File: src/rtl/fifo_sram_ctrl.sv
// FIFO controller for a single-clock simple dual-port SRAM with combinational read.
// Owns pointers, occupancy, runtime-configurable active depth and level flags.
module fifo_sram_ctrl #(
    parameter int ADDR_SIZE = 4,
    parameter int DATA_SIZE = 8
) (
    input  logic                 clk,
    input  logic                 rst,
    input  logic                 push_valid,
    output logic                 push_ready,
    input  logic [DATA_SIZE-1:0] push_data,
    output logic                 pop_valid,
    input  logic                 pop_ready,
    output logic [DATA_SIZE-1:0] pop_data,
    input  logic [ADDR_SIZE:0]   cfg_depth,
    input  logic                 cfg_load,
    input  logic [ADDR_SIZE:0]   af_level,
    input  logic [ADDR_SIZE:0]   ae_level,
    output logic [ADDR_SIZE:0]   count,
    output logic [ADDR_SIZE:0]   depth,
    output logic                 almost_full,
    output logic                 almost_empty,
    output logic                 cfg_err,
    output logic                 mem_write_enable,
    output logic [ADDR_SIZE-1:0] mem_write_address,
    output logic [DATA_SIZE-1:0] mem_write_data,
    output logic                 mem_read_enable,
    output logic [ADDR_SIZE-1:0] mem_read_address,
    input  logic [DATA_SIZE-1:0] mem_read_data
);
    localparam int CW = ADDR_SIZE + 1;
    localparam logic [CW-1:0] MAXD = {1'b1, {ADDR_SIZE{1'b0}}};
    localparam logic [CW-1:0] ONE  = {{ADDR_SIZE{1'b0}}, 1'b1};
    localparam logic [ADDR_SIZE-1:0] PTR_ONE = {{(ADDR_SIZE-1){1'b0}}, 1'b1};

    logic [ADDR_SIZE-1:0] wr_ptr_q, wr_ptr_d;
    logic [ADDR_SIZE-1:0] rd_ptr_q, rd_ptr_d;
    logic [CW-1:0]        count_q, count_d;
    logic [CW-1:0]        depth_q, depth_d;
    logic                 cfg_err_q, cfg_err_d;

    logic          push_fire, pop_fire;
    logic          wr_last, rd_last, cfg_accept;
    logic [CW-1:0] cfg_clamped;

    // Handshake: a word moves on any edge where valid && ready are both high.
    assign push_ready = !rst && !cfg_load && (count_q < depth_q);
    assign pop_valid  = !rst && (count_q != '0);
    assign push_fire  = push_valid && push_ready;
    assign pop_fire   = pop_valid && pop_ready;

    assign pop_data          = mem_read_data;
    assign mem_write_enable  = push_fire;
    assign mem_write_address = wr_ptr_q;
    assign mem_write_data    = push_data;
    assign mem_read_enable   = pop_valid;
    assign mem_read_address  = rd_ptr_q;

    assign count        = count_q;
    assign depth        = depth_q;
    assign cfg_err      = cfg_err_q;
    assign almost_full  = (count_q >= af_level);
    assign almost_empty = (count_q <= ae_level);

    // Pointers wrap at the active depth so non-power-of-two depths work.
    assign wr_last     = ({1'b0, wr_ptr_q} == (depth_q - ONE));
    assign rd_last     = ({1'b0, rd_ptr_q} == (depth_q - ONE));
    assign cfg_accept  = cfg_load && (count_q == '0);
    assign cfg_clamped = ((cfg_depth == '0) || (cfg_depth > MAXD)) ? MAXD : cfg_depth;

    always_comb begin
        wr_ptr_d  = wr_ptr_q;
        rd_ptr_d  = rd_ptr_q;
        count_d   = count_q;
        depth_d   = depth_q;
        cfg_err_d = cfg_err_q;

        if (cfg_accept) begin
            depth_d  = cfg_clamped;
            wr_ptr_d = '0;
            rd_ptr_d = '0;
        end else begin
            if (cfg_load) begin
                cfg_err_d = 1'b1;
            end
            if (push_fire) begin
                wr_ptr_d = wr_last ? '0 : wr_ptr_q + PTR_ONE;
            end
            if (pop_fire) begin
                rd_ptr_d = rd_last ? '0 : rd_ptr_q + PTR_ONE;
            end
        end

        case ({push_fire, pop_fire})
            2'b10:   count_d = count_q + ONE;
            2'b01:   count_d = count_q - ONE;
            default: count_d = count_q;
        endcase
    end

    always_ff @(posedge clk or posedge rst) begin
        if (rst) begin
            wr_ptr_q  <= '0;
            rd_ptr_q  <= '0;
            count_q   <= '0;
            depth_q   <= MAXD;
            cfg_err_q <= 1'b0;
        end else begin
            wr_ptr_q  <= wr_ptr_d;
            rd_ptr_q  <= rd_ptr_d;
            count_q   <= count_d;
            depth_q   <= depth_d;
            cfg_err_q <= cfg_err_d;
        end
    end
endmodule

File: config.mk
export PLATFORM = asap7
export DESIGN_NAME = fifo_sram_ctrl
export DESIGN_NICKNAME = d
export VERILOG_FILES = /design/src/rtl/fifo_sram_ctrl.sv
export SDC_FILE = /design/constraint.sdc
export NUM_CORES = 1
export LEC_CHECK = 0
export BUFFER_PORTS_ARGS = -buffer_cell BUFx2_ASAP7_75t_R
export CORE_MARGIN = 2.5
export CORE_UTILIZATION = 53
export CORNER = WC
export DETAILED_ROUTE_END_ITERATION = 16
export MAX_ROUTING_LAYER = M5
export PLACE_DENSITY = 0.87
export SYNTH_ARGS = -nofsm -noshare
export SYNTH_HDL_FRONTEND = slang
export SYNTH_SLANG_ARGS = --single-unit
File: constraint.sdc
# times in ps, capacitances in fF
create_clock -name clk -period 1085 [get_ports clk]
set_clock_uncertainty 20 [all_clocks]
set_input_delay 54.25 -clock clk [delete_from_list [all_inputs] [get_ports clk]]
set_output_delay 54.25 -clock clk [all_outputs]
set_load 0.5 [all_outputs]
Yosys cells after proc, flatten, opt, wreduce, memory -nomap -nowiden:

Cells that the tools add are included.

* flip-flop bits (word level): 19
* input bits: 36
* logic and storage cells: 43

* add/subtract/negate cells: 5
* magnitude comparators: 4
* equal/unequal tests: 4
* muxes and demuxes: 8
* bitwise gates (word level): 1
* reductions and logical operators: 16

Operator list (number)
* two-way mux 4 bit: 6
* equality test 4 x 5 -> 1 bit: 2
* zero test 5 bit: 2
* one-hot mux 5 bit (2 select lines): 1
* subtractor 5 x 1 -> 5 bit, second input constant: 2
* adder 4 x 1 -> 4 bit, second input constant: 2
* logical AND 1 bit: 6
* nonzero test 2 bit: 3
* adder 5 x 1 -> 5 bit, second input constant: 1
* greater-or-equal comparator 5 bit: 1
* > comparator 5 bit, second input constant: 1
* less-or-equal comparator 5 bit: 1
* < comparator 5 bit: 1
* two-way mux 5 bit: 1
* nonzero test 5 bit: 1
* equality test 2 x 1 -> 1 bit, second input constant: 1
* equality test 2 bit, second input constant: 1
* zero test 1 bit: 2
* AND reduction 2 bit: 1
* logical OR 1 bit: 1
* inverter 1 bit: 1

Logic depth before layout (Yosys ltp):

Gate-level depths: netlist of the first run.

* depth after elaboration: 6
* mapped depth: 13
* gate-level depth less buffers: 12

Worst setup path after synthesis of the first run:

OpenSTA, ideal clock, no wires.

* path kind: reg-to-reg
* from: register count_q[2], in the netlist count[2]
* to: register count_q[3], in the netlist count[3]
* arrival: 550.7 ps
* data required time: 1024.0 ps
* slack: 473.3 ps
* stages on the path, launching flop included: 13
* buffers on the path: 0
* period minus slack after synthesis: 611.7 ps
* cell sequence: DFFASRHQNx1 INVx1 AOI22x1 AND3x1 OA211x2 NOR2x1 FAx1 INVx1 FAx1 INVx1 AND3x1 AO21x1 XNOR2x1

* longest elaborated chain between the ends: 5
* elaborated cells between the ends (all ways): 12

RTL lines
* start: declaration: line 38 `logic [CW-1:0] count_q, count_d;`
* start signal: assignment: line 111 `count_q <= count_d;`
* < comparator 5 bit / nonzero test 5 bit (equally long branches): line 47, 48
* logical AND 1 bit, on equally long branches: line 47, 48
* logical AND 1 bit, on equally long branches: line 49, 50
* equality test 2 x 1 -> 1 bit / equality test 2 bit (equally long branches): line 94 `case ({push_fire, pop_fire})`
* one-hot mux 5 bit (2 select lines) / nonzero test 2 bit (equally long branches)

Parallel ways exist; a longest one is shown, timed or not.
A chain may end at the register's enable or synchronous reset.

Final worst setup path of the first run:

* from: register depth_q[0], in the netlist depth[0]
* to: register count_q[3], in the netlist count[3]

* longest elaborated chain between the ends: 5
* elaborated cells between the ends (all ways): 7

RTL lines
* start: declaration: line 39 `logic [CW-1:0] depth_q, depth_d;`
* start signal: assignment: line 112 `depth_q <= depth_d;`
* < comparator 5 bit (*): line 47 `assign push_ready = !rst && !cfg_load && (count_q < depth_q);`
* logical AND 1 bit (*): line 47
* logical AND 1 bit (*): line 49 `assign push_fire = push_valid && push_ready;`
* equality test 2 x 1 -> 1 bit / equality test 2 bit (equally long branches): line 94
* one-hot mux 5 bit (2 select lines) / nonzero test 2 bit (equally long branches)

Every way passes the cells marked *; elsewhere a longest branch is shown, timed or not.

==> impl_metrics.tcl, run 1 <==
set metrics [dict create \
    cp.depth 12 \
    status "complete, no violations" \
    n_antenna_cell 0 \
    start_util_pct 56.7 \
    slowest_delay_ps 148 \
    drt-initial-drc-count 27 \
    relSlewSlack_pct 54.5 \
    worstSetupEndpointType "flop" \
    internal-power_mw 0.0616 \
    fin_nets 263 \
    slew_violations 0 \
    via_per_inst 6.45 \
    cts_sinks 19 \
    cts_tree "built" \
    synth-seq-cells 19 \
    final_cell_mix "BUFx2, INVx1, DFFASRHQNx1, TIEHIx1, AO21x1" \
    worstPathRequired_ps 1102 \
    irDropWorstVdd_uv 1320 \
    r2r_slack_ps 394 \
    path_clk_slew_ps 51 \
    dpl_cell_area_um2 26.1 \
    drtAntennaViolNets 0 \
    leakage_nw 272 \
    hold_viol_final 0 \
    grt_usage_pct 6.11 \
    io_buffers 44 \
    yosys_warnings 1 \
    grt_max_degree 19 \
    cts_made_buffers 3 \
    p_clk_share_pct 7.6 \
    tns_ps 0 \
    worstPathCellList "INVx2, AO22x1, AND3x1, OA211x2, NOR2x1, FAx1, INVx1, FAx1, INVx1, NOR2x1, AO21x1, XNOR2x1" \
    finalSetupViolCount 0 \
    syn_to_final_growth_pct 16.7 \
    hold_path.class "in2reg" \
    r2r_start "depth[0]" \
    wl_per_cell_um 1.97 \
    hold_depth 3 \
    rsz0062_at_grt "false" \
    io_pins 77 \
    cts_max_level 1 \
    core.rowCount 23 \
    p_seq_share_pct 34.5 \
    clk_latency_ps 68 \
    synthArstFlopShare_pct 100 \
    synth_top_cell_by_area "DFFASRHQNx1" \
    dp.cells 263 \
    syn_inst 177 \
    path_delay_family "compound AO/OA/AOI/OAI gates" \
    power.switching_mw 0.0436 \
    yosys.area.top_type_share_pct 31.5 \
    ys_top_cells_by_area "DFFASRHQNx1, AO21x1, BUFx2" \
    drc 0 \
    rr_worst_depth 12 \
    min_period_ps 691 \
    maxCapViolations 0 \
    grt_pass1_wl_um 805 \
    cp-start-kind "flop" \
    combPwrFrac_pct 57.9 \
    coreArea_um2 40.2 \
    cp_slowest_cell "DFFASRHQNx1" \
    period_share_pct 63.7 \
    finish.instance_area_um2 26.7 \
    seq_area_frac_synth_pct 31.5 \
    ys.flop_type "DFFASRHQNx1" \
    grt_overflow_total 0 \
    critPathKind "reg2reg" \
    worst_slew_pin_slew_ps 146 \
    min_to "depth[0]" \
    gp_congestion 0.573 \
    dieArea_um2 134 \
    swShare_pct 41.3 \
    stdcell_count 270 \
    syn_area_um2 22.8 \
    min-delay-start "cfg_depth[0]" \
    synthDistinctLibCells 37 \
    grt_pass1_vias 1677 \
    final_common_cell "BUFx2" \
    clock-root-buffer "BUFx2" \
    r2r_end "count[3]" \
    syn_avg_cell_area_um2 0.129 \
    wirelength_um 531 \
    crit_buf_inv 3 \
    die_y_um 11.6 \
    vias 1742 \
    drive_gt1_share_pct 42.0 \
    cts.path.max_buffers 2 \
    powerDensity_nw_per_um2 3960 \
    hpwlAfterDp_um 454 \
    max_freq_mhz 1450 \
    die_width_um 11.6 \
    firstDrtPassIters 4 \
    cp_max_fo 11 \
    arrival_ps 708 \
    timing.hold.ws_ps 6.45 \
]
-- worst min-delay path: cells and delay by family --
family / cells / cell delay [ps]
AO/OA/AOI/OAI: 1 / 26
buffers and inverters: 1 / 25
AND/OR/NAND/NOR: 1 / 22
-- Yosys cell counts, types with 3 or more instances --
| library cell | count |
|---|---|
| INVx1 | 20 |
| DFFASRHQNx1 | 19 |
| BUFx2 | 18 |
| AO21x1 | 17 |
| AND3x1 | 13 |
| MAJx2 | 7 |
| NOR2x1 | 7 |
| OA21x2 | 7 |
| INVx2 | 6 |
| OA211x2 | 5 |
| OR3x1 | 5 |
| AND2x2 | 4 |
| OR4x1 | 4 |
| XNOR2x1 | 4 |
| XOR2x2 | 4 |
| AO22x1 | 3 |
| AOI21x1 | 3 |
| BUFx6f | 3 |
| NAND2x1 | 3 |
-- stage by stage --
step | setup WS (ps) | total power [mW] | util (%)
floorplan | 473 | 0.0866 | -
global route | 370 | 0.110 | 66.2
finish | 394 | 0.106 | 66.2
detailed placement | 400 | 0.0985 | 65.0
CTS | 394 | 0.106 | 66.2
global placement | 412 | 0.0977 | 65.0
-- power groups by stage --
stage / Clock [mW] / Sequential (mW) / Combinational, mW
6_report: 0.00800 / 0.0364 / 0.0611
5_1_grt: 0.00851 / 0.0374 / 0.0646
4_1_cts: 0.00804 / 0.0365 / 0.0619
3_5_place_dp: 0 / 0.0370 / 0.0615
3_3_place_gp: 0 / 0.0368 / 0.0609
2_1_floorplan: 0 / 0.0330 / 0.0536
-- layer usage --
metal	global-route usage, %	part of all wire [%]	vias up	wire (um)
M1	-	-	649	-
M2	7.70	26	907	138
M3	9.47	48	121	256
M4	2.54	14	65	76
M5	3.38	11	0	60
M6	-	0	0	0
M7	-	0	-	0
-- registers in the layout (all words and copies together), names as in the netlist --
register	count
count	5
depth	5
mem_read_address	4
mem_write_address	4
cfg_err	1
-- worst max path at each step --
stage,startpoint,endpoint,slack [ps]
2_1_floorplan,count[2],count[3],473
3_3_place_gp,depth[0],count[3],412
3_5_place_dp,depth[0],count[3],400
4_1_cts,depth[0],count[3],394
5_1_grt,depth[0],count[3],370
6_report,depth[0],count[3],394
-- cell families after synthesis --
kind of cell	count (synthesis)	share of synthesized area, %
other cells	1	0.192
compound gates	42	19.5
flops	19	31.5
fa+ha+maj	9	5.81
xor+xnor	10	7.28
simple gates	47	21.1
buf+inv	49	14.6
-- layout make-up --
class	count	area [um2]
tap	46	1.34
multi-input combinational	108	12.3
clock buffer	4	0.292
tie	19	0.831
inverter	26	1.22
timing repair buffer	48	3.50
sequential	19	7.20
fill	243	13.6
-- timing repair --
item                                   in CTS  in global routing
gates resized for setup                     0                  0
setup buffers                               0                  0
endpoints found under the hold margin       2                  0
hold buffers                                3                  0
Note: power is estimated with default switching activity, not from simulation.
==> inputs of run 2 (changes only) <==
--- a/config.mk
+++ b/config.mk
@@ -5,13 +5,14 @@
 export SDC_FILE = /design/constraint.sdc
 export NUM_CORES = 1
 export LEC_CHECK = 0
+export ABC_AREA = 1
 export BUFFER_PORTS_ARGS = -buffer_cell BUFx2_ASAP7_75t_R
 export CORE_MARGIN = 2.5
-export CORE_UTILIZATION = 53
+export CORE_UTILIZATION = 51
 export CORNER = WC
 export DETAILED_ROUTE_END_ITERATION = 16
 export MAX_ROUTING_LAYER = M5
-export PLACE_DENSITY = 0.87
+export PLACE_DENSITY = 0.82
 export SYNTH_ARGS = -nofsm -noshare
 export SYNTH_HDL_FRONTEND = slang
 export SYNTH_SLANG_ARGS = --single-unit
==> constraint.sdc (replaced) <==
# times in ps, capacitances in fF
create_clock -name clk -period 720 [get_ports clk]
set_clock_uncertainty 20 [all_clocks]
set_input_delay 36 -clock clk [delete_from_list [all_inputs] [get_ports clk]]
set_output_delay 36 -clock clk [all_outputs]
set_load 0.5 [all_outputs]
==> run 2 against run 1 <==
  * Critical path depth rose by 1
  * Sequential power is 62% higher
  * Worst setup slack got worse by 350 ps
  * Synthesized cell count rose by 23%
  * Via count is 11% higher
  * Die area up 13%
  * Worst hold slack got worse by 1.0 ps
  * Final cell count is 20% higher
  * Final area increased by 20%
  * Flip-flop and latch count did not move
  * Largest power group unchanged
  * Highest routed layer unchanged
==> impl_metrics.tcl, run 2 <==
set metrics [dict create \
    grt_usage_pct 6.01 \
    ys.flop_type "DFFASRHQNx1" \
    cts_max_level 1 \
    clk_latency_ps 70 \
    syn_to_final_growth_pct 17.4 \
    final_cell_mix "BUFx2, INVx1, OAI21x1, NAND2x1" \
    die_width_um 12.3 \
    crit_path_start "count[4]" \
    rsz0062_at_grt "false" \
    cts_setup_buffers 0 \
    worstSetupEndpoint "count[3]" \
    cp_max_fo 8 \
    hold_path.class "in2reg" \
    syn_inst 218 \
    final_common_cell "BUFx2" \
    worstPathRequired_ps 745 \
    relSlewSlack_pct 17.8 \
    worstSetupEndpointType "flop" \
    synth_top_cell_by_area "DFFASRHQNx1" \
    grt_pass1_vias 1821 \
    synth_common_cells "INVx1, NAND2x1, OAI21x1, BUFx2, DFFASRHQNx1" \
    coreArea_um2 50.8 \
    grt_overflow_total 0 \
    max_freq_mhz 1480 \
    min_period_ps 674 \
    core.rowCount 26 \
    cts_made_buffers 3 \
    fin_nets 312 \
    syn_area_um2 27.1 \
    clock-root-buffer "BUFx2" \
    critPathKind "reg2reg" \
    synthArstFlopShare_pct 100 \
    grt_max_degree 20 \
    ys_top_cells_by_area "DFFASRHQNx1, OAI21x1, XOR2x2" \
    r2r_end "count[3]" \
    maxCapViolations 0 \
    drtAntennaViolNets 0 \
    path_clk_slew_ps 55 \
    timing.hold.ws_ps 5.42 \
    vias 1931 \
    grt_pass1_wl_um 903 \
    synth-seq-cells 19 \
    drive_gt1_share_pct 38.5 \
    seq_area_frac_synth_pct 26.5 \
    arrival_ps 700 \
    synth.most_common_cell "INVx1" \
    irDropWorstVdd_uv 1710 \
    slew_violations 0 \
    syn_avg_cell_area_um2 0.125 \
    wl_per_cell_um 1.73 \
    status "complete, no violations" \
    drt-initial-drc-count 37 \
    r2r_slack_ps 46 \
    io_buffers 44 \
    synthDistinctLibCells 35 \
    worst_slew_pin_slew_ps 263 \
    cts.path.max_buffers 2 \
    period_share_pct 93.7 \
    tns_ps 0 \
    hold_viol_final 0 \
    die_y_um 12.3 \
    cts_tree "built" \
    gp_congestion 0.578 \
    wirelength_um 563 \
    drc 0 \
    leakage_nw 307 \
    start_util_pct 53.4 \
    dieArea_um2 151 \
    yosys_warnings 1 \
    r2r_start "count[4]" \
    n_antenna_cell 0 \
    powerDensity_nw_per_um2 7610 \
    rr_worst_depth 13 \
    finalSetupViolCount 0 \
    hpwlAfterDp_um 476 \
    via_per_inst 5.94 \
    cp-start-kind "flop" \
    yosys.area.top_type_share_pct 26.5 \
    io_pins 77 \
    cts_sinks 19 \
    firstDrtPassIters 4 \
]
## run 2: cell types whose count changed in the layout (fill, tap and decap cells not counted), sizes merged, moves of 8 or more
cell   change
NAND2     +21
BUF       +10
XOR2      +10
OAI21     +19
INV       +15
AND3       -8
AO21      -11
## run 2: worst max-delay path: stages, from the launching register on
cell and delay [ps]:
DFFASRHQNx1 153, AND3x1 54, AND2x4 34, NOR2x2 22, NAND2x2 33, AOI21x1 58, FAx1 52, INVx1 36
FAx1 32, INVx1 32, NOR2x1 26, NAND2x1 27, OAI21x1 20, XOR2x2 49
## run 2: worst min-delay path by stage
stage / startpoint / endpoint / slack, ps / depth (start not counted)
after detailed placement: push_data[0] / mem_write_data[0] / 52 / 0
after CTS: cfg_depth[1] / depth[1] / 2 / 5
after global routing: cfg_depth[1] / depth[1] / 1 / 5
final: cfg_depth[1] / depth[1] / 5 / 5
after global placement: push_data[0] / mem_write_data[0] / 52 / 0
after floorplan: cfg_load / cfg_err / 26 / 1
## run 2: power breakdown
group / total, mW / switching (mW) / internal (mW)
Combinational: 0.168 / 0.0849 / 0.0827
Clock: 0.0161 / 0.00812 / 0.00792
Sequential: 0.0589 / 0.0195 / 0.0393
Total: 0.243 / 0.112 / 0.130
## run 2: timing repair
item | in CTS | in global routing
hold endpoints to repair | 5 | 0
hold buffers | 10 | 0
resized for setup | 0 | 0
## run 2: metrics by stage
| step | util (%) | setup slack, ps | cell area [um2] | power [mW] | instances |
|---|---|---|---|---|---|
| final | 62.7 | 45.6 | 31.9 | 0.243 | 325 |
| after global routing | 62.7 | 22.2 | 31.9 | 0.255 | 325 |
| after CTS | 62.7 | 47.8 | 31.9 | 0.244 | 325 |
| after detailed placement | 60.5 | 53.1 | 30.7 | 0.228 | 311 |
| after global placement | 60.5 | 73.2 | 30.7 | 0.226 | 311 |
| after floorplan | - | 99.4 | 27.9 | 0.205 | 236 |
## run 2: layout make-up
cell class / instances / area [um2]
repair buffers: 58 / 4.23
flip-flops and latches: 19 / 7.20
tie cells: 19 / 0.831
fillers: 278 / 18.9
inverters: 41 / 2.07
well taps: 52 / 1.52
clock buffers: 4 / 0.423
multi-input cells: 132 / 15.6
## run 2: metal layers
metal,up-vias,wire [um],GRT usage [%]
M1,754,-,-
M2,1015,196,9.15
M3,101,270,9.36
M4,61,57,1.77
M5,0,38,2.14
M6,0,0,-
M7,-,0,-
## run 2: kinds of logic after synthesis
family	synth area share, %
AOI/OAI and AO/OA	21.1
xor gates and xnor gates	10.1
adders and majority gates	2.47
buffers and inverters	15.8
DFF	26.5
other	0.161
and+or+nand+nor	23.8
